--- config.mk ---
export PLATFORM = asap7
export DESIGN_NAME = railway_xing_ctrl_flat
export DESIGN_NICKNAME = d
export VERILOG_FILES = /design/src/rtl/railway_xing_ctrl_if.sv /design/src/rtl/railway_xing_ctrl.sv /design/src/flat_wrapper.sv
export SDC_FILE = /design/constraint.sdc
export NUM_CORES = 1
export LEC_CHECK = 0
export BUFFER_PORTS_ARGS = -buffer_cell BUFx2_ASAP7_75t_R
export CORE_UTILIZATION = 40
export CORNER = BC
export CTS_CLUSTER_SIZE = 40
export DETAILED_ROUTE_END_ITERATION = 7
export HOLD_SLACK_MARGIN = 6.0
export PLACE_DENSITY = 0.62
export SYNTH_ARGS = -nofsm -noshare
export SYNTH_HDL_FRONTEND = slang
export SYNTH_SLANG_ARGS = --single-unit
--- constraint.sdc ---
# times in ps, capacitances in fF
create_clock -name clk -period 220 [get_ports clk]
set_input_delay 44 -clock clk [delete_from_list [all_inputs] [get_ports clk]]
set_output_delay 44 -clock clk [all_outputs]
set_load 0.5 [all_outputs]
--- src/rtl/railway_xing_ctrl_if.sv ---
// railway_xing_ctrl_if: track sensors and operator override in, lights, gate and status out
interface railway_xing_ctrl_if #(
  parameter int NUM_TRACKS = 2,
  parameter int CNT_W      = 8
);
  logic [NUM_TRACKS-1:0] rail_detect;
  logic                  manual_close;
  logic [2:0]            light;
  logic [1:0]            gate;
  logic [2:0]            state;
  logic [CNT_W-1:0]      train_cnt;
  logic                  busy;
  modport master (output rail_detect, manual_close, input light, gate, state, train_cnt, busy);
  modport slave  (input rail_detect, manual_close, output light, gate, state, train_cnt, busy);
endinterface

--- src/rtl/railway_xing_ctrl.sv ---
// railway_xing_ctrl: level-crossing sequencer (warn, lower, hold closed, raise) with saturating arrival counter
module railway_xing_ctrl #(
  parameter int NUM_TRACKS = 2,
  parameter int TW         = 8,
  parameter int WARN_CYC   = 4,
  parameter int LOWER_CYC  = 3,
  parameter int HOLD_CYC   = 5,
  parameter int RAISE_CYC  = 3,
  parameter int CNT_W      = 8
) (
  input logic               clk,
  input logic               reset,
  railway_xing_ctrl_if.slave bus
);
  typedef enum logic [2:0] {IDLE = 3'd0, WARN = 3'd1, LOWER = 3'd2, CLOSED = 3'd3, RAISE = 3'd4} state_t;
  state_t                st, nxt;
  logic [TW-1:0]         tmr, tmr_nxt;
  logic [NUM_TRACKS-1:0] rd_q, rise;
  logic [CNT_W+3:0]      sum;
  logic                  trig, done;
  assign trig = (|bus.rail_detect) | bus.manual_close;
  assign done = tmr == '0;
  assign rise = bus.rail_detect & ~rd_q;
  assign bus.state = st;
  always_comb begin
    nxt = IDLE;
    tmr_nxt = '0;
    case (st)
      IDLE: begin
        nxt = trig ? WARN : IDLE;
        tmr_nxt = trig ? TW'(WARN_CYC - 1) : '0;
      end
      WARN: begin
        nxt = done ? LOWER : WARN;
        tmr_nxt = done ? TW'(LOWER_CYC - 1) : tmr - 1'b1;
      end
      LOWER: begin
        nxt = done ? CLOSED : LOWER;
        tmr_nxt = done ? TW'(HOLD_CYC - 1) : tmr - 1'b1;
      end
      CLOSED: begin
        nxt = (trig || !done) ? CLOSED : RAISE;
        tmr_nxt = trig ? TW'(HOLD_CYC - 1) : done ? TW'(RAISE_CYC - 1) : tmr - 1'b1;
      end
      RAISE: begin
        // any occupancy while raising re-closes the gate immediately
        nxt = trig ? LOWER : done ? IDLE : RAISE;
        tmr_nxt = trig ? TW'(LOWER_CYC - 1) : done ? '0 : tmr - 1'b1;
      end
      default: ;
    endcase
  end
  always_comb begin
    sum = {4'b0, bus.train_cnt};
    for (int i = 0; i < NUM_TRACKS; i++) sum = sum + (CNT_W + 4)'(rise[i]);
  end
  always_ff @(posedge clk or negedge reset) begin
    if (!reset) begin
      st            <= IDLE;
      tmr           <= '0;
      rd_q          <= '0;
      bus.train_cnt <= '0;
      bus.light     <= 3'b001;
      bus.gate      <= 2'b00;
      bus.busy      <= 1'b0;
    end else begin
      st            <= nxt;
      tmr           <= tmr_nxt;
      rd_q          <= bus.rail_detect;
      bus.train_cnt <= (|sum[CNT_W+3:CNT_W]) ? '1 : sum[CNT_W-1:0];
      bus.light     <= nxt == IDLE ? 3'b001 : (nxt == WARN || nxt == RAISE) ? 3'b010 : 3'b100;
      bus.gate      <= nxt == LOWER ? 2'b01 : nxt == CLOSED ? 2'b11 : nxt == RAISE ? 2'b10 : 2'b00;
      bus.busy      <= nxt != IDLE;
    end
  end
endmodule

--- src/flat_wrapper.sv ---
// flat-port wrapper written by rule: the top's interface ports become plain ports
module railway_xing_ctrl_flat 
#(
  parameter int NUM_TRACKS = 2,
  parameter int TW         = 8,
  parameter int WARN_CYC   = 4,
  parameter int LOWER_CYC  = 3,
  parameter int HOLD_CYC   = 5,
  parameter int RAISE_CYC  = 3,
  parameter int CNT_W      = 8
)
  (clk, reset, bus_rail_detect, bus_manual_close, bus_light, bus_gate, bus_state, bus_train_cnt, bus_busy);
  railway_xing_ctrl_if #(.NUM_TRACKS(NUM_TRACKS), .CNT_W(CNT_W)) bus_i ();
  input logic clk;
  input logic reset;
  input wire logic [$bits(bus_i.rail_detect)-1:0] bus_rail_detect;
  input wire logic [$bits(bus_i.manual_close)-1:0] bus_manual_close;
  output wire logic [$bits(bus_i.light)-1:0] bus_light;
  output wire logic [$bits(bus_i.gate)-1:0] bus_gate;
  output wire logic [$bits(bus_i.state)-1:0] bus_state;
  output wire logic [$bits(bus_i.train_cnt)-1:0] bus_train_cnt;
  output wire logic [$bits(bus_i.busy)-1:0] bus_busy;
  assign bus_i.rail_detect = bus_rail_detect;
  assign bus_i.manual_close = bus_manual_close;
  assign bus_light = bus_i.light;
  assign bus_gate = bus_i.gate;
  assign bus_state = bus_i.state;
  assign bus_train_cnt = bus_i.train_cnt;
  assign bus_busy = bus_i.busy;
  railway_xing_ctrl #(.NUM_TRACKS(NUM_TRACKS), .TW(TW), .WARN_CYC(WARN_CYC), .LOWER_CYC(LOWER_CYC), .HOLD_CYC(HOLD_CYC), .RAISE_CYC(RAISE_CYC), .CNT_W(CNT_W)) u_core (.clk(clk), .reset(reset), .bus(bus_i));
endmodule
--- asap7_excerpts/config.mk ---
# Excerpt of asap7/config.mk
# A value set with ?= is a default, which the design's own settings replace.
export DONT_USE_CELLS          = *x1p*_ASAP7* *xp*_ASAP7*
export DONT_USE_CELLS          += SDF* ICG*
export IO_PLACER_H             ?= M4
export IO_PLACER_V             ?= M5
export MIN_ROUTING_LAYER       ?= M2
export MIN_CLK_ROUTING_LAYER   ?= M4
export MAX_ROUTING_LAYER       ?= M7
--- asap7_excerpts/tech.lef ---
# Excerpt of asap7/lef/asap7_tech_1x_201209.lef
LAYER M2
  TYPE ROUTING ;
  DIRECTION HORIZONTAL ;
  WIDTH 0.018 ;
  PITCH 0.045 0.036 ;
END M2
LAYER M3
  TYPE ROUTING ;
  DIRECTION VERTICAL ;
  PITCH 0.036 ;
  WIDTH 0.018 ;
END M3
LAYER M4
  TYPE ROUTING ;
  DIRECTION HORIZONTAL ;
  PITCH 0.048 ;
  WIDTH 0.024 ;
END M4
LAYER M5
  TYPE ROUTING ;
  DIRECTION VERTICAL ;
  PITCH 0.048 ;
  WIDTH 0.024 ;
END M5
LAYER M6
  TYPE ROUTING ;
  DIRECTION HORIZONTAL ;
  PITCH 0.064 ;
  WIDTH 0.032 ;
END M6
LAYER M7
  TYPE ROUTING ;
  DIRECTION VERTICAL ;
  PITCH 0.064 ;
  WIDTH 0.032 ;
  TYPE ROUTING ;
  DIRECTION VERTICAL ;
END M7
# Excerpt of asap7/lef/asap7sc7p5t_28_R_1x_220121a.lef
SITE asap7sc7p5t
  CLASS CORE ;
  SIZE 0.054 BY 0.270 ;
END asap7sc7p5t
--- asap7_excerpts/setRC.tcl ---
# Excerpt of asap7/setRC.tcl
# kohm/um and fF/um, for estimates until the routed wires are extracted.
set_layer_rc -layer M2 -resistance 4.62311E-02 -capacitance 1.84542E-01
set_layer_rc -layer M3 -resistance 3.63251E-02 -capacitance 1.53955E-01
set_layer_rc -layer M4 -resistance 2.03083E-02 -capacitance 1.89434E-01
set_layer_rc -layer M5 -resistance 1.93005E-02 -capacitance 1.71593E-01
set_layer_rc -layer M6 -resistance 1.18619E-02 -capacitance 1.76146E-01
set_layer_rc -layer M7 -resistance 1.25311E-02 -capacitance 1.47030E-01
set_wire_rc -signal -resistance 3.23151E-02 -capacitance 1.73323E-01
set_wire_rc -clock -resistance 5.13971E-02 -capacitance 1.44549E-01
--- asap7_excerpts/cells.lib ---
/* Excerpt of the cell library that the flow read, with its values unchanged. Cells: for some kinds
   of gate, the type with the most instances after synthesis (run 1). It also covers part of the
   worst setup path after layout (run 1). Delay tables are given for some arcs of that path. All
   files have the units and conditions of the first. Everything else is left out. */
/* asap7/lib/NLDM/asap7sc7p5t_AO_RVT_FF_nldm_211120.lib.gz */
library (asap7sc7p5t_AO_RVT_FF_nldm_211120) {
  delay_model : table_lookup;
  capacitive_load_unit (1,ff);
  leakage_power_unit : "1pW";
  time_unit : "1ps";
  voltage_unit : "1V";
  nom_temperature : 0;
  nom_voltage : 0.77;
  operating_conditions (PVT_0P77V_0C) {
    process : 1;
    temperature : 0;
    voltage : 0.77;
  }
  lu_table_template (delay_template_7x7_x1) {
    variable_1 : input_net_transition;
    variable_2 : total_output_net_capacitance;
  }
  cell (AO211x2_ASAP7_75t_R) {
    area : 0.23328;
    pin (Y) {
      direction : output;
      function : "(A1 * A2) + (B) + (C)";
      timing () {
        related_pin : "A2";
        timing_sense : positive_unate;
        timing_type : combinational;
        cell_fall (delay_template_7x7_x1) {
          index_1 ("5, 10, 20, 40, 80, 160, 320");
          index_2 ("1.44, 2.88, 5.76, 11.52, 23.04, 46.08, 92.16");
          values ( \
            "17.1836, 19.6732, 23.7975, 31.0378, 44.6749, 71.4775, 124.951", \
            "18.2362, 20.7187, 24.8494, 32.1012, 45.7283, 72.5383, 126.01", \
            "19.9578, 22.4503, 26.5844, 33.8389, 47.4644, 74.2776, 127.749", \
            "22.4887, 25.0098, 29.222, 36.5509, 50.2295, 77.0393, 130.508", \
            "26.0136, 28.7152, 33.0863, 40.5527, 54.352, 81.2059, 134.709", \
            "30.7555, 33.6805, 38.3005, 45.9719, 59.8614, 86.7621, 140.369", \
            "37.0862, 40.354, 45.4583, 53.6408, 67.8725, 94.8085, 148.383" \
          );
        }
      }
    }
    pin (A1) {
      direction : input;
      capacitance : 0.99904;
      rise_capacitance : 0.983469;
      fall_capacitance : 0.99904;
    }
    pin (A2) {
      direction : input;
      capacitance : 0.946684;
      rise_capacitance : 0.937693;
      fall_capacitance : 0.946684;
    }
    pin (B) {
      direction : input;
      capacitance : 0.903784;
      rise_capacitance : 0.888468;
      fall_capacitance : 0.903784;
    }
    pin (C) {
      direction : input;
      capacitance : 0.944065;
      rise_capacitance : 0.944065;
      fall_capacitance : 0.942056;
    }
  }
  cell (AO21x1_ASAP7_75t_R) {
    area : 0.08748;
    leakage_power () {
      value : 82.0151;
    }
    pin (Y) {
      direction : output;
      function : "(A1 * A2) + (B)";
    }
    pin (A1) {
      direction : input;
      capacitance : 0.620008;
      rise_capacitance : 0.620008;
      fall_capacitance : 0.611597;
    }
    pin (A2) {
      direction : input;
      capacitance : 0.634173;
      rise_capacitance : 0.634173;
      fall_capacitance : 0.634001;
    }
    pin (B) {
      direction : input;
      capacitance : 0.634463;
      rise_capacitance : 0.626818;
      fall_capacitance : 0.634463;
    }
  }
}
/* asap7/lib/NLDM/asap7sc7p5t_INVBUF_RVT_FF_nldm_220122.lib.gz */
library (asap7sc7p5t_INVBUF_RVT_FF_nldm_211120) {
  cell (INVx1_ASAP7_75t_R) {
    area : 0.04374;
    leakage_power () {
      value : 32.6162;
    }
    pin (Y) {
      direction : output;
      function : "!A";
    }
    pin (A) {
      direction : input;
      capacitance : 0.683716;
      rise_capacitance : 0.683678;
      fall_capacitance : 0.683716;
    }
  }
}
/* asap7/lib/NLDM/asap7sc7p5t_OA_RVT_FF_nldm_211120.lib.gz */
library (asap7sc7p5t_OA_RVT_FF_nldm_211120) {
  cell (OA21x2_ASAP7_75t_R) {
    area : 0.10206;
    leakage_power () {
      value : 118.393;
    }
    pin (Y) {
      direction : output;
      function : "(A1 * B) + (A2 * B)";
    }
    pin (A1) {
      direction : input;
      capacitance : 0.618357;
      rise_capacitance : 0.61012;
      fall_capacitance : 0.618357;
    }
    pin (A2) {
      direction : input;
      capacitance : 0.64849;
      rise_capacitance : 0.64849;
      fall_capacitance : 0.648421;
    }
    pin (B) {
      direction : input;
      capacitance : 0.636321;
      rise_capacitance : 0.636321;
      fall_capacitance : 0.629252;
    }
  }
}
/* asap7/lib/NLDM/asap7sc7p5t_SIMPLE_RVT_FF_nldm_211120.lib.gz */
library (asap7sc7p5t_SIMPLE_RVT_FF_nldm_250407) {
  lu_table_template (delay_template_7x7) {
    variable_1 : input_net_transition;
    variable_2 : total_output_net_capacitance;
  }
  cell (AND2x2_ASAP7_75t_R) {
    area : 0.08748;
    cell_leakage_power : 91.3895;
    leakage_power () {
      value : 91.3895;
    }
    pin (Y) {
      direction : output;
      function : "(A * B)";
    }
    pin (A) {
      direction : input;
      capacitance : 0.565527;
      rise_capacitance : 0.565527;
      fall_capacitance : 0.554236;
    }
    pin (B) {
      direction : input;
      capacitance : 0.577011;
      rise_capacitance : 0.576139;
      fall_capacitance : 0.577011;
    }
  }
  cell (OR4x1_ASAP7_75t_R) {
    area : 0.10206;
    pin (Y) {
      direction : output;
      function : "(A) + (B) + (C) + (D)";
      timing () {
        related_pin : "D";
        timing_sense : positive_unate;
        timing_type : combinational;
        cell_fall (delay_template_7x7) {
          index_1 ("5, 10, 20, 40, 80, 160, 320");
          index_2 ("0.72, 1.44, 2.88, 5.76, 11.52, 23.04, 46.08");
          values ( \
            "25.4774, 28.3551, 33.0621, 40.9857, 55.1036, 82.0395, 135.341", \
            "26.2724, 29.148, 33.85, 41.7729, 55.8902, 82.8226, 136.125", \
            "27.7786, 30.6621, 35.3639, 43.2724, 57.4055, 84.3501, 137.654", \
            "30.1552, 33.0999, 37.8695, 45.8455, 59.9948, 86.9274, 140.229", \
            "33.5614, 36.5843, 41.473, 49.6212, 63.9987, 91.0379, 144.367", \
            "39.403, 42.5948, 47.7187, 56.1561, 70.6351, 97.8213, 151.307", \
            "50.4451, 53.9127, 59.4377, 68.282, 83.3181, 110.779, 164.325" \
          );
        }
      }
    }
    pin (A) {
      direction : input;
      capacitance : 0.65693;
      rise_capacitance : 0.65693;
      fall_capacitance : 0.65538;
    }
    pin (B) {
      direction : input;
      capacitance : 0.613645;
      rise_capacitance : 0.602144;
      fall_capacitance : 0.613645;
    }
    pin (C) {
      direction : input;
      capacitance : 0.612334;
      rise_capacitance : 0.599666;
      fall_capacitance : 0.612334;
    }
    pin (D) {
      direction : input;
      capacitance : 0.630443;
      rise_capacitance : 0.61667;
      fall_capacitance : 0.630443;
    }
  }
}
/* asap7/lib/NLDM/asap7sc7p5t_SEQ_RVT_FF_nldm_220123.lib */
library (asap7sc7p5t_SEQ_RVT_FF_nldm_220123) {
  lu_table_template (delay_template_7x7) {
    variable_1 : input_net_transition;
    variable_2 : total_output_net_capacitance;
  }
  cell (DFFASRHQNx1_ASAP7_75t_R) {
    area : 0.37908;
    leakage_power () {
      value : 190.671;
    }
    pin (QN) {
      direction : output;
      function : "IQN";
      timing () {
        related_pin : "CLK";
        timing_sense : non_unate;
        timing_type : rising_edge;
        cell_fall (delay_template_7x7) {
          index_1 ("5, 10, 20, 40, 80, 160, 320");
          index_2 ("0.72, 1.44, 2.88, 5.76, 11.52, 23.04, 46.08");
          values ( \
            "36.5224, 40.4407, 46.7566, 56.3899, 71.9257, 99.6584, 153.253", \
            "38.0546, 41.9779, 48.2945, 57.9249, 73.4601, 101.169, 154.744", \
            "40.8568, 44.7739, 51.0991, 60.73, 76.2625, 103.966, 157.508", \
            "45.0069, 48.9207, 55.2367, 64.8754, 80.4174, 108.155, 161.747", \
            "50.5199, 54.4289, 60.7485, 70.3828, 85.9414, 113.695, 167.257", \
            "57.7569, 61.6462, 67.9493, 77.5765, 93.1119, 120.851, 174.49", \
            "66.8251, 70.6945, 76.9778, 86.5942, 102.135, 129.85, 183.41" \
          );
        }
      }
    }
    pin (CLK) {
      direction : input;
      capacitance : 0.503152;
      rise_capacitance : 0.503152;
      fall_capacitance : 0.502958;
    }
    pin (D) {
      direction : input;
      capacitance : 0.623429;
      rise_capacitance : 0.623429;
      fall_capacitance : 0.620511;
    }
    pin (RESETN) {
      direction : input;
      capacitance : 0.802909;
      rise_capacitance : 0.802909;
      fall_capacitance : 0.800303;
    }
    pin (SETN) {
      direction : input;
      capacitance : 1.16446;
      rise_capacitance : 1.16211;
      fall_capacitance : 1.16446;
    }
    ff (IQN,IQNN) {
      clear : "!SETN";
      clocked_on : "CLK";
      next_state : "!D";
      preset : "!RESETN";
    }
  }
}
# ---- Cells and area after synthesis (run 1), for the excerpt's cell types
# lib_cell count area_um2
set synth_cell_usage {}
lappend synth_cell_usage {DFFASRHQNx1 25 9.477}
lappend synth_cell_usage {INVx1 16 0.700}
lappend synth_cell_usage {AND2x2 14 1.225}
lappend synth_cell_usage {AO21x1 11 0.962}
lappend synth_cell_usage {OA21x2 10 1.021}
lappend synth_cell_usage {OR4x1 2 0.204}
lappend synth_cell_usage {AO211x2 1 0.233}
lappend synth_cell_usage {{types not in the excerpt (29)} 67 7.669}
lappend synth_cell_usage {total 146 21.491}

# ---- Cell delays on the worst setup path of the routed design (run 1)
# Extracted parasitics: loads include the wires, and delays are computed at the effective capacitance, not at the whole load.
dict set report layout_path_start {
  path_type {reg-to-reg}
  launch_clock_arrival_ps 37.4
}
# lib_cell arc edges wire_delay_in_ps input_slew_ps fanout load_cap_fF cell_delay_ps t_out_ps
set layout_path_arcs {}
lappend layout_path_arcs {DFFASRHQNx1 {CLK -> QN} {rise -> fall} 0.0 32.5 3 3.24 54.8 92.1}
lappend layout_path_arcs {AO21x1 {A2 -> Y} {fall -> fall} 0.2 29.2 1 1.15 20.5 112.8}
lappend layout_path_arcs {AO211x2 {A2 -> Y} {fall -> fall} 0.1 9.7 3 2.57 20.0 133.0}
lappend layout_path_arcs {AO21x2 {A1 -> Y} {fall -> fall} 0.2 11.1 6 4.60 24.0 157.2}
lappend layout_path_arcs {OR4x1 {D -> Y} {fall -> fall} 0.4 16.7 5 10.39 53.4 211.0}
lappend layout_path_arcs {NAND2x2 {A -> Y} {fall -> rise} 1.1 60.7 1 0.69 17.7 229.8}
dict set report layout_capture {
  t_arrival_ps 229.8
  required_time_ps 246.2
  setup_slack_ps 16.4
}

==> impl_metrics.csv, run 1 <==
group,metric,value,unit
logic_synthesis,synth_comb_area_leader,"simple AND/OR/NAND/NOR gates",
logic_synthesis,syn_area,21.5,sq um
floorplanning,ios,22,
final_layout,antenna_cells,0,
pwr,irDropWorstVdd,0.00503,V
worst_setup_path,cp-endpoint,"u_core.bus.train_cnt[1]",
worst_setup_path,worstSetupPathType,"register to register",
global_route,grt_usage,5.56,%
clock_tree,insertion_delay,37,ps
clock_tree,clockBufferDepth,2,
final_layout,num-nets-final,199,
placement,gp_congestion,0.545,
sta,setup_violations,0,
placement,dp_hpwl,289,um
sta,rsz0062_at_grt,"no",
final_layout,drive_gt1_share,38.0,%
placement,place_ws,4.70,ps
logic_synthesis,avgSynthCellArea,0.147,sq um
route,ant_nets,0,
clock_tree,htree_levels,1,
logic_synthesis,ys_types,36,
worst_setup_path,worst-path-max-fanout,6,
sta,min_period,204,ps
job,drv_cap,0,
sta,clock_skew,4.32,ps
global_route,grt-ovfl-total,0,
sta,holdWs,15.2,ps
worst_setup_path,r2r_cells,5,
clock_tree,cts_made_buffers,3,
sta,drv_slew,0,
logic_synthesis,synth-seq-area-share,44.1,%
sta,relSlewSlack,72.8,%
worst_setup_path,critPathCaptureType,"register",
floorplanning,initial_utilization,42.0,%
sta,setup_slack,16.4,ps
worst_setup_path,r2r_slack,16,ps
global_route,grt_pass1_vias,1412,
route,drt_iter0_markers,20,
pwr,p_leak,13.3,nW
final_layout,synthToLayoutAreaGrowth,19.6,%
logic_synthesis,ys_seq_elements,25,
floorplanning,die-area,87.0,sq um
sta,tns,0,ps
worst_setup_path,r2r-end,"u_core.bus.train_cnt[1]",
logic_synthesis,synth_top_area_share,44.1,%
sta,tightest_slew,87.1,ps
worst_setup_path,critPathRequiredTime,246,ps
worst_setup_path,startpoint,"u_core.rd_q[0]",
logic_synthesis,synth_area_leaders,"DFFASRHQNx1 44%, AND2x2 5.7%, OA21x2 4.7%",
final_layout,fill_cells,299,
clock_tree,cts_sinks,25,
floorplanning,coreArea,51.2,sq um
run_status,status,"completed",
route,viasPerCell,5.91,
logic_synthesis,postSynthCellCount,146,
pwr,report.power.total,833,uW
route,wl,378,um
logic_synthesis,ys_warn_count,1,
logic_synthesis,synth-simple-area-share,24.2,%
pwr,powerDensity,32400,mW/mm^2
floorplanning,fp.dieW,9.33,um
placement,numPortBuffers,21,
logic_synthesis,synth_top_area_cell,"DFFASRHQNx1",
clock_tree,cts_root_buf,"BUFx2",
final_layout,multiInputGateArea,10.5,sq um
floorplanning,die_y,9.33,um
route,firstDrtPassIters,4,
clock_tree,cts-resized-gates,0,
floorplanning,rows,26,
worst_hold_path,hold_class,"primary input to asynchronous set/reset pin",
clock_tree,cts_tree,"built",
global_route,grt_pass1_wl,629,um
logic_synthesis,synth-xor-area-share,3.73,%
sta,timing.fmax,4.91,GHz
sta,min_period_over_period,92.6,%
route,vias,1443,
final_layout,seq_area,9.48,sq um
route,drc,0,
route,post_drt_wl_per_cell,1.55,um
sta,hold_viol,0,
worst_setup_path,worstSetupStartpointType,"register",
global_route,grt_max_degree,26,
logic_synthesis,synth_compound_area_share,19.8,%
worst_setup_path,crit_arrival,230,ps
worst_setup_path,r2r_start,"u_core.rd_q[0]",
clock_tree,clk_pin_slew,32,ps
logic_synthesis,synthAdderAreaFrac,0.950,%
synth_stat cells, drive strengths merged:
library cell and instances:
OAI21 2, NAND3 2, AO221 1, AO22 2, AOI22 1, AND3 7
TIEHI 1, NAND2 9, AOI21 3, DFFASRHQN 25, INV 17, AO211 1
AND2 15, OAI22 1, NOR3 1, OR3 4, AO32 4, AND4 3
OR2 2, OR4 3, AO21 12, OA21 10, FA 1, XNOR2 5
BUF 8, NOR2 5, AOI211 1
how the worst min path moves through the flow:
stage	startpoint	to	slack, ps	depth (start not counted)
floorplan	reset	u_core.bus.light[0]	18	0
global placement	u_core.bus.train_cnt[7]	u_core.bus.train_cnt[7]	41	1
detailed placement	u_core.bus.train_cnt[7]	u_core.bus.train_cnt[7]	40	1
CTS	bus_rail_detect[0]	u_core.rd_q[0]	6	1
global route	reset	u_core.bus.train_cnt[6]	14	1
finish	reset	u_core.bus.train_cnt[6]	15	1
where the power goes:
| group | internal [mW] | total (mW) | switching [mW] |
|---|---|---|---|
| Clock | 0.0496 | 0.102 | 0.0523 |
| Sequential | 0.235 | 0.295 | 0.0603 |
| Combinational | 0.231 | 0.436 | 0.205 |
| Total | 0.516 | 0.833 | 0.317 |
metrics by stage:
stage | util (%) | instance area [sq um] | instances
detailed placement | 49.1 | 25.1 | 238
finish | 50.2 | 25.7 | 244
CTS | 50.1 | 25.6 | 243
global placement | 49.1 | 25.1 | 238
global route | 50.2 | 25.7 | 244
floorplan | - | 22.5 | 170
flip-flops by register name (all words and copies together), names as in the netlist:
register	count
u_core.bus.train_cnt	8
u_core.tmr	8
u_core.bus.gate	2
u_core.bus.light	2
u_core.bus.state	2
u_core.rd_q	2
u_core.bus.busy	1
metal layers:
layer,GRT usage (%),vias up,wire (um)
M1,-,556,-
M7,0,-,0
M5,1.47,0,10
M3,11.9,51,192
M2,11.7,823,150
M6,0,0,0
M4,1.97,13,24
final cells by class:
class                           instances  area share (%)
Multi-Input combinational cell         95            40.7
Sequential cell                        25            36.9
Timing Repair Buffer                   26            7.54
Tap cell                               52            5.90
Tie cell                               25            4.25
Inverter                               17            2.95
Clock buffer                            4            1.76
worst max-delay path, stage by stage (launching register included):
cell         delay (ps)
DFFASRHQNx1          55
AO21x1               20
AO211x2              20
AO21x2               24
OR4x1                53
NAND2x2              18
placed cells by master (no fill, tap or decap):
| cell | n |
|---|---|
| AND2x2 | 14 |
| INVx2 | 1 |
| AND3x1 | 7 |
| NAND2x1 | 4 |
| OR2x2 | 2 |
| AO211x2 | 1 |
| DFFASRHQNx1 | 25 |
| FAx1 | 1 |
| BUFx2 | 26 |
| NAND3x1 | 2 |
| NOR2x1 | 5 |
| AND2x6 | 1 |
| BUFx3 | 3 |
| AOI22x1 | 1 |
| BUFx12 | 1 |
| OR4x1 | 2 |
| OA21x2 | 10 |
| NAND2x2 | 5 |
| TIEHIx1 | 25 |
| OAI21x1 | 2 |
| AO22x1 | 1 |
| AO221x1 | 1 |
| OR3x4 | 1 |
| AO22x2 | 1 |
| INVx1 | 16 |
| OAI22x1 | 1 |
| NOR3x1 | 1 |
| AOI21x1 | 3 |
| AO32x1 | 4 |
| AOI211x1 | 1 |
| OR4x2 | 1 |
| OR3x1 | 3 |
| AO21x1 | 11 |
| AO21x2 | 1 |
| AND4x1 | 3 |
| XNOR2x2 | 5 |
cell families after synthesis:
kind of cell | after synthesis
xor gates and xnor gates | 5
adders and majority gates | 1
AOI/OAI and AO/OA | 38
and+or+nand+nor | 51
DFF | 25
other | 1
buffers and inverters | 25
timing repair:
| action | in CTS | in global routing |
|---|---|---|
| setup buffers | 0 | 0 |
| setup endpoints to repair | 0 | 0 |
| hold buffers | 1 | 1 |
| hold endpoints to repair | 1 | 1 |
Note: power is estimated with default switching activity, not from simulation.
==> run 2: changes to the inputs <==
--- a/config.mk
+++ b/config.mk
@@ -5,13 +5,13 @@
 export SDC_FILE = /design/constraint.sdc
 export NUM_CORES = 1
 export LEC_CHECK = 0
-export BUFFER_PORTS_ARGS = -buffer_cell BUFx2_ASAP7_75t_R
 export CORE_UTILIZATION = 40
 export CORNER = BC
 export CTS_CLUSTER_SIZE = 40
 export DETAILED_ROUTE_END_ITERATION = 7
+export DONT_BUFFER_PORTS = 1
 export HOLD_SLACK_MARGIN = 6.0
-export PLACE_DENSITY = 0.62
+export PLACE_DENSITY = 0.58
 export SYNTH_ARGS = -nofsm -noshare
 export SYNTH_HDL_FRONTEND = slang
 export SYNTH_SLANG_ARGS = --single-unit
==> impl_metrics.csv, run 2 (synthesis gave the netlist of run 1 again) <==
group,metric,value,unit
route,firstDrtPassIters,2,
route,drc,0,
clock_tree,cts_made_buffers,3,
sta,timing.fmax,4.91,GHz
final_layout,drive_gt1_share,31.6,%
route,dr_wl_m3,176,um
route,vias,1343,
sta,drv_slew,0,
placement,gp_congestion,0.553,
global_route,grt_pass1_wl,613,um
placement,dpl_cell_area,23.6,sq um
sta,setup_violations,0,
final_layout,final_cell_mix,"25 x DFFASRHQNx1, 25 x TIEHIx1, 16 x INVx1",
worst_hold_path,hold_class,"primary input to asynchronous set/reset pin",
floorplanning,die-area,87.0,sq um
worst_setup_path,r2r_slack,16,ps
sta,rsz0062_at_grt,"no",
route,drt_iter0_markers,40,
pwr,irDropWorstVdd,0.00445,V
job,drv_cap,0,
sta,clock_skew,3.36,ps
final_layout,antenna_cells,0,
final_layout,num-nets-final,181,
floorplanning,rows,26,
sta,relSlewSlack,74.6,%
floorplanning,initial_utilization,42.0,%
worst_setup_path,crit_arrival,228,ps
clock_tree,cts_sinks,25,
worst_setup_path,critPathRequiredTime,245,ps
worst_setup_path,path_cells,"AO21x1, AO211x2, AO21x2, OR4x1, NAND2x2",
pwr,powerDensity,31200,mW/mm^2
final_layout,reg_top3,"u_core.bus.train_cnt x8, u_core.tmr x8",
global_route,grt_usage,5.43,%
global_route,grt-ovfl-total,0,
worst_setup_path,worst-path-max-fanout,6,
worst_setup_path,worstSetupStartpointType,"register",
floorplanning,fp.dieW,9.33,um
route,wl,367,um
route,post_drt_wl_per_cell,1.62,um
global_route,grt_pass1_vias,1296,
final_layout,synthToLayoutAreaGrowth,12.8,%
sta,min_period,204,ps
sta,setup_slack,16.4,ps
placement,numPortBuffers,0,
route,wl_m4,32,um
global_route,grt_max_degree,26,
sta,tightest_slew,81.3,ps
run_status,status,"completed",
final_layout,final_cells,226,
sta,min_period_over_period,92.5,%
sta,tns,0,ps
clock_tree,cts_tree,"built",
clock_tree,htree_levels,1,
clock_tree,cts-resized-gates,0,
route,viasPerCell,5.94,
worst_setup_path,cpLargestDelayFamily,"simple AND/OR/NAND/NOR gates",
worst_setup_path,critPathCaptureType,"register",
worst_setup_path,max_stage_delay,54,ps
final_layout,fin_area,24.2,sq um
worst_setup_path,worstSetupPathType,"register to register",
clock_tree,clockBufferDepth,2,
worst_setup_path,crit_buf_inv,0,
floorplanning,ios,22,
worst_setup_path,cpMaxStageDelayCell,"DFFASRHQNx1",
sta,hold_viol,0,
route,ant_nets,0,
placement,place_ws,19.2,ps
clock_tree,clk_pin_slew,30,ps
floorplanning,coreArea,51.2,sq um
placement,dp_cells,217,
pwr,p_leak,12.1,nW
clock_tree,cts_root_buf,"BUFx2",
route,m2_length,150,um
pwr,report.power.total,756,uW
floorplanning,die_y,9.33,um
clock_tree,insertion_delay,36,ps
placement,dp_hpwl,278,um
run 2: cell types whose count changed in the layout (fill, tap and decap cells not counted), sizes merged:
| cell | previous run | this run |
|---|---|---|
| BUF | 30 | 12 |
run 2: worst paths after layout:
kind | startpoint | end | cells after the start
hold reg to reg | u_core.bus.train_cnt[7] | u_core.bus.train_cnt[7] | 1
max in group asynchronous | reset | u_core.bus.light[0] | 1
min in group clk | bus_rail_detect[1] | u_core.rd_q[1] | 2
setup / recovery | u_core.rd_q[0] | u_core.bus.train_cnt[1] | 5
hold / removal | reset | u_core.bus.train_cnt[7] | 1
setup reg to reg | u_core.rd_q[0] | u_core.bus.train_cnt[1] | 5
run 2: what timing repair did:
item / 4_1_cts / 5_1_grt
endpoints found under the hold margin: 27 / 0
hold buffers: 5 / 0
setup buffers: 0 / 0
run 2: metrics by stage:
stage	hold WS [ps]	util [%]
after CTS	14.3	47.4
after floorplan	18.2	-
after detailed placement	28.0	46.1
after global placement	27.9	46.1
after global routing	13.4	47.4
final	14.7	47.4
run 2: cell type report:
cell class	count	area, sq um
Inverter	17	0.758
Fill cell	276	26.9
Timing Repair Buffer	8	0.627
Clock buffer	4	0.292
Tie cell	25	1.09
Sequential cell	25	9.48
Multi-Input combinational cell	95	10.5
Tap cell	52	1.52
run 2: routing by layer:
layer / part of all wire, % / up-vias / track usage, %
M7: 0 / - / 0
M6: 0 / 0 / 0
M5: 1.9 / 0 / 1.32
M4: 8.7 / 9 / 2.11
M3: 48 / 68 / 10.7
M2: 41 / 746 / 12.3
M1: - / 520 / -
run 2: power by group:
group | switching (mW) | internal [mW] | total (mW)
Clock | 0.0498 | 0.0245 | 0.0743
Sequential | 0.0604 | 0.235 | 0.295
Combinational | 0.189 | 0.197 | 0.386
==> run 3: changes to the inputs <==
--- a/config.mk
+++ b/config.mk
@@ -11,7 +11,7 @@
 export DETAILED_ROUTE_END_ITERATION = 7
 export DONT_BUFFER_PORTS = 1
 export HOLD_SLACK_MARGIN = 6.0
-export PLACE_DENSITY = 0.58
+export PLACE_DENSITY = 0.67
 export SYNTH_ARGS = -nofsm -noshare
 export SYNTH_HDL_FRONTEND = slang
 export SYNTH_SLANG_ARGS = --single-unit
==> impl_metrics.csv, run 3 (synthesis gave the netlist of run 1 again) <==
group,metric,value,unit
run_status,status,"completed",
route,viasPerCell,6.18,
clock_tree,post-cts-setup-buffer-count,0,
placement,gp_congestion,0.546,
clock_tree,postCtsHoldBufs,5,
worst_setup_path,crit_arrival,229,ps
sta,setup_slack,17.1,ps
pwr,irDropWorstVdd,0.00511,V
floorplanning,rows,26,
route,wl,376,um
global_route,grt_max_degree,26,
route,firstDrtPassIters,3,
route,post_drt_wl_per_cell,1.66,um
pwr,p_int,481,uW
sta,setup_violations,0,
worst_hold_path,hold_class,"primary input to register",
worst_setup_path,r2r_slack,17,ps
sta,hold_viol,0,
floorplanning,coreArea,51.2,sq um
final_layout,drive_gt1_share,31.6,%
final_layout,reg_top3,"u_core.bus.train_cnt x8, u_core.tmr x8",
clock_tree,clk_pin_slew,31,ps
job,drv_cap,0,
final_layout,fill_cells,284,
final_layout,final_util,47.7,%
sta,relSlewSlack,75.4,%
worst_setup_path,worstSetupPathType,"register to register",
global_route,grt-ovfl-total,0,
pwr,p_sw_share,38.7,%
clock_tree,insertion_delay,37,ps
sta,drv_slew,0,
worst_setup_path,cpMaxStageDelayCell,"DFFASRHQNx1",
final_layout,fin_area,24.4,sq um
worst_setup_path,critPathCaptureType,"register",
clock_tree,cts_made_buffers,3,
pwr,powerDensity,32200,mW/mm^2
pwr,p_switching,304,uW
sta,clock_skew,3.65,ps
floorplanning,die-area,87.0,sq um
worst_setup_path,critPathRequiredTime,246,ps
final_layout,synthToLayoutAreaGrowth,13.5,%
sta,min_period_over_period,92.2,%
final_layout,final_cells,226,
placement,dpl_cell_area,23.6,sq um
global_route,grt_usage,5.54,%
floorplanning,fp.dieW,9.33,um
pwr,seq_power_share,37.6,%
global_route,grt_pass1_wl,624,um
placement,place_ws,20.4,ps
worst_setup_path,path_cells,"AO21x1, AO211x2, AO21x2, OR4x1, NAND2x2",
sta,tightest_slew,78.9,ps
sta,min_period,203,ps
route,drt_iter0_markers,18,
clock_tree,htree_levels,1,
clock_tree,clockBufferDepth,2,
clock_tree,cts_sinks,25,
worst_setup_path,worstSetupStartpointType,"register",
clock_tree,cts-resized-gates,0,
placement,dp_cells,217,
global_route,grt_pass1_vias,1360,
worst_setup_path,max_stage_delay,55,ps
sta,rsz0062_at_grt,"no",
placement,dp_hpwl,288,um
pwr,pwr-share-clk,12.9,%
floorplanning,ios,22,
route,vias,1396,
floorplanning,initial_utilization,42.0,%
pwr,p_leak,12.2,nW
final_layout,antenna_cells,0,
clock_tree,cts_root_buf,"BUFx2",
clock_tree,cts_tree,"built",
sta,tns,0,ps
route,ant_nets,0,
placement,numPortBuffers,0,
pwr,p_comb_share,49.5,%
floorplanning,die_y,9.33,um
final_layout,num-nets-final,181,
sta,timing.fmax,4.93,GHz
final_layout,final_cell_mix,"25 x DFFASRHQNx1, 25 x TIEHIx1, 16 x INVx1",
worst_setup_path,worst-path-max-fanout,6,
route,drc,0,
pwr,report.power.total,785,uW
sta,holdWs,14.9,ps
==> run 3: cell count changes in the layout (fill, tap and decap cells not counted) <==
cell | previous run | this run
BUFx12 | 0 | 1
BUFx2 | 9 | 8
==> run 3: path summary, 6_finish.rpt <==
| check | start | end | cells after the start |
|---|---|---|---|
| max | u_core.rd_q[0] | u_core.bus.train_cnt[1] | 5 |
| min | bus_rail_detect[1] | u_core.rd_q[1] | 2 |
| max reg2reg | u_core.rd_q[0] | u_core.bus.train_cnt[1] | 5 |
| min reg2reg | u_core.bus.train_cnt[7] | u_core.bus.train_cnt[7] | 1 |
| max in group asynchronous | reset | u_core.bus.light[0] | 1 |
| min in group asynchronous | reset | u_core.bus.train_cnt[1] | 1 |
==> run 3: per-layer routing <==
layer  vias up  track usage (%)  wire (um)
M6           0                0          0
M2         780             11.4        132
M4          10             2.06         38
M5           0             1.62         11
M7           -                0          0
M1         520                -          -
M3          86             11.8        194
==> run 3: area by class of cell <==
class                           count  area [sq um]  area share [%]
Multi-Input combinational cell     95          10.5            42.9
Clock buffer                        4         0.452            1.85
Tap cell                           52          1.52            6.22
Tie cell                           25          1.09            4.48
Inverter                           17         0.758            3.11
Sequential cell                    25          9.48            38.9
Timing Repair Buffer                8         0.627            2.57
==> run 3: critical path: cells and delay by family (launching register included) <==
family	cells	cell delay, ps
flops	1	55
simple gates	2	71
compound gates	3	64
==> run 3: power by group through the flow <==
stage	combinational (mW)	sequential (mW)	clock, mW
after floorplan	0.361	0.291	0
after global placement	0.377	0.298	0
after detailed placement	0.385	0.300	0
after CTS	0.391	0.295	0.104
after global routing	0.407	0.300	0.108
final	0.388	0.295	0.101
